<file path="config.mk">
export PLATFORM = ihp-sg13g2
export DESIGN_NAME = parity_serial_tx
export DESIGN_NICKNAME = d
export VERILOG_FILES = /design/src/rtl/parity_pkg.sv /design/src/rtl/parity_serial_tx.sv
export SDC_FILE = /design/constraint.sdc
export NUM_CORES = 1
export LEC_CHECK = 0
export CORE_AREA = 20 20 83 86
export CTS_CLUSTER_DIAMETER = 60
export CTS_CLUSTER_SIZE = 8
export DETAILED_ROUTE_END_ITERATION = 16
export DIE_AREA = 0 0 103 106
export DONT_BUFFER_PORTS = 1
export PLACE_DENSITY = 0.49
export SETUP_SLACK_MARGIN = 0.02
export SLEW_MARGIN = 40
export SYNTH_ARGS = -nofsm -noshare
export SYNTH_HDL_FRONTEND = slang
export SYNTH_SLANG_ARGS = --single-unit
</file>
<file path="constraint.sdc">
create_clock -name c -period 2 [get_ports c]
set_input_delay 0.3 -clock c [delete_from_list [all_inputs] [get_ports c]]
set_output_delay 0.3 -clock c [all_outputs]
set_load 0.05 [all_outputs]
</file>
<file path="src/rtl/parity_pkg.sv">
// Shared definitions for the serial even-parity link (transmitter and checker).
// State encoding and the parity-sense constants live here so both ends agree.
package parity_pkg;

  typedef enum logic [1:0] {
    ST_IDLE = 2'b00,
    ST_DATA = 2'b01,
    ST_PAR  = 2'b10
  } ptx_state_t;

  localparam logic PAR_EVEN = 1'b0;
  localparam logic PAR_ODD  = 1'b1;

endpackage

</file>
<file path="src/rtl/parity_serial_tx.sv">
// Serial transmitter: captures a word on a valid/ready handshake, shifts it out one bit
// per clock and appends a parity bit so each frame carries an even (or odd) count of ones.
module parity_serial_tx
  import parity_pkg::*;
#(
  parameter int   DATA_W     = 8,
  parameter bit   MSB_FIRST  = 1'b0,
  parameter logic PARITY_ODD = PAR_EVEN
) (
  input  logic              c,
  input  logic              r_n,
  input  logic [DATA_W-1:0] din,
  input  logic              din_valid,
  output logic              din_ready,
  output logic              so,
  output logic              so_valid,
  output logic              so_last,
  output logic              busy
);

  localparam int CNT_W = $clog2(DATA_W + 1);
  localparam logic [CNT_W-1:0] LAST_CNT = CNT_W'(DATA_W - 1);

  ptx_state_t        state;
  ptx_state_t        state_next;
  logic [DATA_W-1:0] shreg;
  logic [DATA_W-1:0] shreg_adv;
  logic [CNT_W-1:0]  count;
  logic              par;
  logic              accept;
  logic              first_bit;
  logic              next_bit;

  always_comb begin
    din_ready  = (state == ST_IDLE) || (state == ST_PAR);
    accept     = din_valid && din_ready;
    state_next = ST_IDLE;
    case (state)
      ST_IDLE: state_next = accept ? ST_DATA : ST_IDLE;
      ST_DATA: state_next = (count == LAST_CNT) ? ST_PAR : ST_DATA;
      ST_PAR:  state_next = accept ? ST_DATA : ST_IDLE;
      default: state_next = ST_IDLE;
    endcase
    // so is registered, so the bit shown next cycle is taken from the advanced shift value
    if (MSB_FIRST) begin
      shreg_adv = shreg << 1;
      first_bit = din[DATA_W-1];
      next_bit  = shreg_adv[DATA_W-1];
    end else begin
      shreg_adv = shreg >> 1;
      first_bit = din[0];
      next_bit  = shreg_adv[0];
    end
  end

  always_ff @(posedge c or negedge r_n) begin
    if (!r_n) begin
      state    <= ST_IDLE;
      shreg    <= '0;
      count    <= '0;
      par      <= 1'b0;
      so       <= 1'b0;
      so_valid <= 1'b0;
      so_last  <= 1'b0;
      busy     <= 1'b0;
    end else begin
      state <= state_next;
      busy  <= (state_next != ST_IDLE);
      if (accept) begin
        shreg    <= din;
        par      <= (^din) ^ PARITY_ODD;
        count    <= '0;
        so       <= first_bit;
        so_valid <= 1'b1;
        so_last  <= 1'b0;
      end else if (state == ST_DATA) begin
        shreg    <= shreg_adv;
        count    <= count + 1'b1;
        so_valid <= 1'b1;
        if (count == LAST_CNT) begin
          so      <= par;
          so_last <= 1'b1;
        end else begin
          so      <= next_bit;
          so_last <= 1'b0;
        end
      end else begin
        // idle, parity cycle without a new word, or an illegal encoding
        so       <= 1'b0;
        so_valid <= 1'b0;
        so_last  <= 1'b0;
      end
    end
  end

endmodule
</file>
==> reports/results.tsv <==
metric	value	unit
slowest CP cell	dfrbpq_1	
Avg Cell Area, Syn	20.7	um2
area delta synth->final	2.71	%
Via density	6.16	
Synth Cell Area	1410	um2
full die area	10900	um2
Post-CTS Setup Repair Bufs	0	
synth top area cells	dfrbpq_1, mux2_1, xnor2_1	
period utilization	0.577	
vias in the first global route	476	
Synth Register Bits	16	
Final Hold Vio Count	0	
Num Clock Sinks	16	
DRC viols	0	
CTS Hold Bufs	0	
max-fanout violation count	0	
Root Buffer	buf_2	
cts repair resizes	0	
register area	784	um2
post-synthesis sequential area ratio	0.557	
final worst setup slack	0.846	ns
Req. time, crit path	2.07	ns
largest net degree at the start of global routing	17	
top-level port count	16	
CP Capture Type	flop	
gr ovfl total	0	
Critical Path Start Type	flop	
TritonCTS clock tree	done	
Crit Path Category	reg2reg	
wire per inst	28.3	um
FILL cells	230	
DR iter-0 viols	19	
Worst Hold Class	in2async	
minimum clock period	1.15	ns
Data arrival, critical path	1.23	ns
Reg clk slew, reported paths	0.05	ns
crit path cell chain	nand2b_1 > buf_1 > mux2_1 > mux2_1	
Initial Util	0.373	
Yosys top cell area share	0.557	
final WL	2070	um
leading area contributor after synthesis	dfrbpq_1	
total number of vias	450	
router iterations before antenna repair	3	
Clock Latency Late Sink	0.18	ns
Max FO, Critical Path	6	
antenna-violating nets left	0	
Pleak	153	nW
clk_skew	0.00538	ns
routability congestion estimate	0.482	
CTS buffer count	5	
Power Dens Cells	755	nW/um2
Ys Warns	1	
H-tree depth	2	
CP most frequent cell	mux2_1	
Rel. slew slack	0.833	
total track usage	0.0297	
setup TNS	0	ns
Final HPWL DP	1550	um
status	finished clean	
Mapped Cells	68	
maximum vdd drop	4110	uV
Critical Path Max Stage Delay	0.34	ns
initial antenna violation count	0	
Multi-input gate area	586	um2
Rows	16	
Tap Count	0	
Final setup viols	0	
Die Width	103	um
Syn Nets	79	
Port-buffer cells	0	
final net count	86	
Placeable Area	3770	um2
fin. max-slew vios	0	
Post-Place Worst Slack	0.840	ns
die height	106	um
post-synth cell types	19	
max cap viols	0	
Diodes inserted	0	
Clock Path Buffers	2	
Fmax	0.867	GHz
first-pass GRT wire length	3170	um
RSZ-0062 raised after global routing	no	
Worst Max-Slew Pin Slew	0.418	ns
layout cell share with drive strength beyond 1	0.110	
[metrics by stage]
stage	utilization	instances	area [um2]	hold slack, ns	power (W)
2_1_floorplan	-	68	1410	0.262	0.000947
3_3_place_gp	0.371	68	1400	0.279	0.000986
3_5_place_dp	0.371	68	1400	0.280	0.000988
4_1_cts	0.383	73	1450	0.214	0.00110
5_1_grt	0.383	73	1450	0.191	0.00115
6_report	0.383	73	1450	0.211	0.00109
[routing by layer]
| metal | track usage | vias up | wire length, um |
|---|---|---|---|
| Metal1 | - | 249 | - |
| Metal2 | 0.0717 | 201 | 1060 |
| Metal3 | 0.0500 | 0 | 1010 |
| Metal4 | 0 | 0 | 0 |
| Metal5 | 0 | - | 0 |
[report_power, final]
group          internal [W]  switching, W
registers          0.000610     0.0000918
clock network     0.0000493     0.0000676
logic              0.000152      0.000121
[cells in the final DEF (no fill, tap or decap)]
| cell type | n |
|---|---|
| xor2_1 | 1 |
| o21ai_1 | 6 |
| mux2_1 | 13 |
| a21o_1 | 2 |
| dfrbpq_1 | 16 |
| a21oi_1 | 2 |
| nor2b_1 | 1 |
| nand3_1 | 1 |
| inv_1 | 3 |
| nand2b_1 | 1 |
| nand2_1 | 7 |
| xnor2_1 | 7 |
| nand2_2 | 1 |
| nor2_1 | 2 |
| buf_1 | 2 |
| nor2b_2 | 1 |
| nor2_2 | 1 |
| and2_1 | 1 |
| buf_2 | 5 |
[cells in the mapped netlist]
cell type and instances:
a21oi_1 2, mux2_1 13, buf_4 1, nand2b_1 1
nor2_1 2, nor2b_1 1, dfrbpq_1 16, nand2_2 1
xnor2_1 7, and2_1 1, nand2_1 7, inv_1 3
nor2b_2 1, nor2_2 1, a21o_1 2, xor2_1 1
o21ai_1 6, nand3_1 1, buf_1 1
[state kept, by name (all words and copies together) (netlist names)]
register  count
state         1
shreg         7
par           1
so_last       1
so            1
count         4
so_valid      1
[cell type report]
type                            instances  share of cell area
Clock buffer                            5              0.0314
Inverter                                3              0.0113
Multi-Input combinational cell         47               0.405
Sequential cell                        16               0.542
Timing Repair Buffer                    2              0.0100
[critical path, delay by kind of cell, from the launching register on]
kind	cells	cell delay (ns)
flip-flops	1	0.34
multiplexers	2	0.32
buffers and inverters	1	0.20
AND/OR/NAND/NOR	1	0.19
[path summary, 6_finish.rpt]
path / start / to / slack, ns / depth (start not counted)
worst max-delay path: so_last$_DFF_PN0_ / shreg[5]$_DFFE_PN0P_ / 0.85 / 4
worst min-delay path: r_n / shreg[2]$_DFFE_PN0P_ / 0.21 / 0
worst max register to register: so_last$_DFF_PN0_ / shreg[5]$_DFFE_PN0P_ / 0.85 / 4
worst min register to register: par$_DFFE_PN0P_ / par$_DFFE_PN0P_ / 0.29 / 2
max in group asynchronous: r_n / so_last$_DFF_PN0_ / 1.77 / 0
min in group c: din[7] / shreg[7]$_DFFE_PN0P_ / 0.23 / 2
[cells by family after synthesis]
family,Yosys count,share of synthesized area
xor gates and xnor gates,8,0.0825
buffers and inverters,5,0.0271
muxes,13,0.168
DFF,16,0.557
AOI/OAI and AO/OA,10,0.0696
and+or+nand+nor,16,0.0966
No activity file was read; power rests on OpenSTA's default activity.
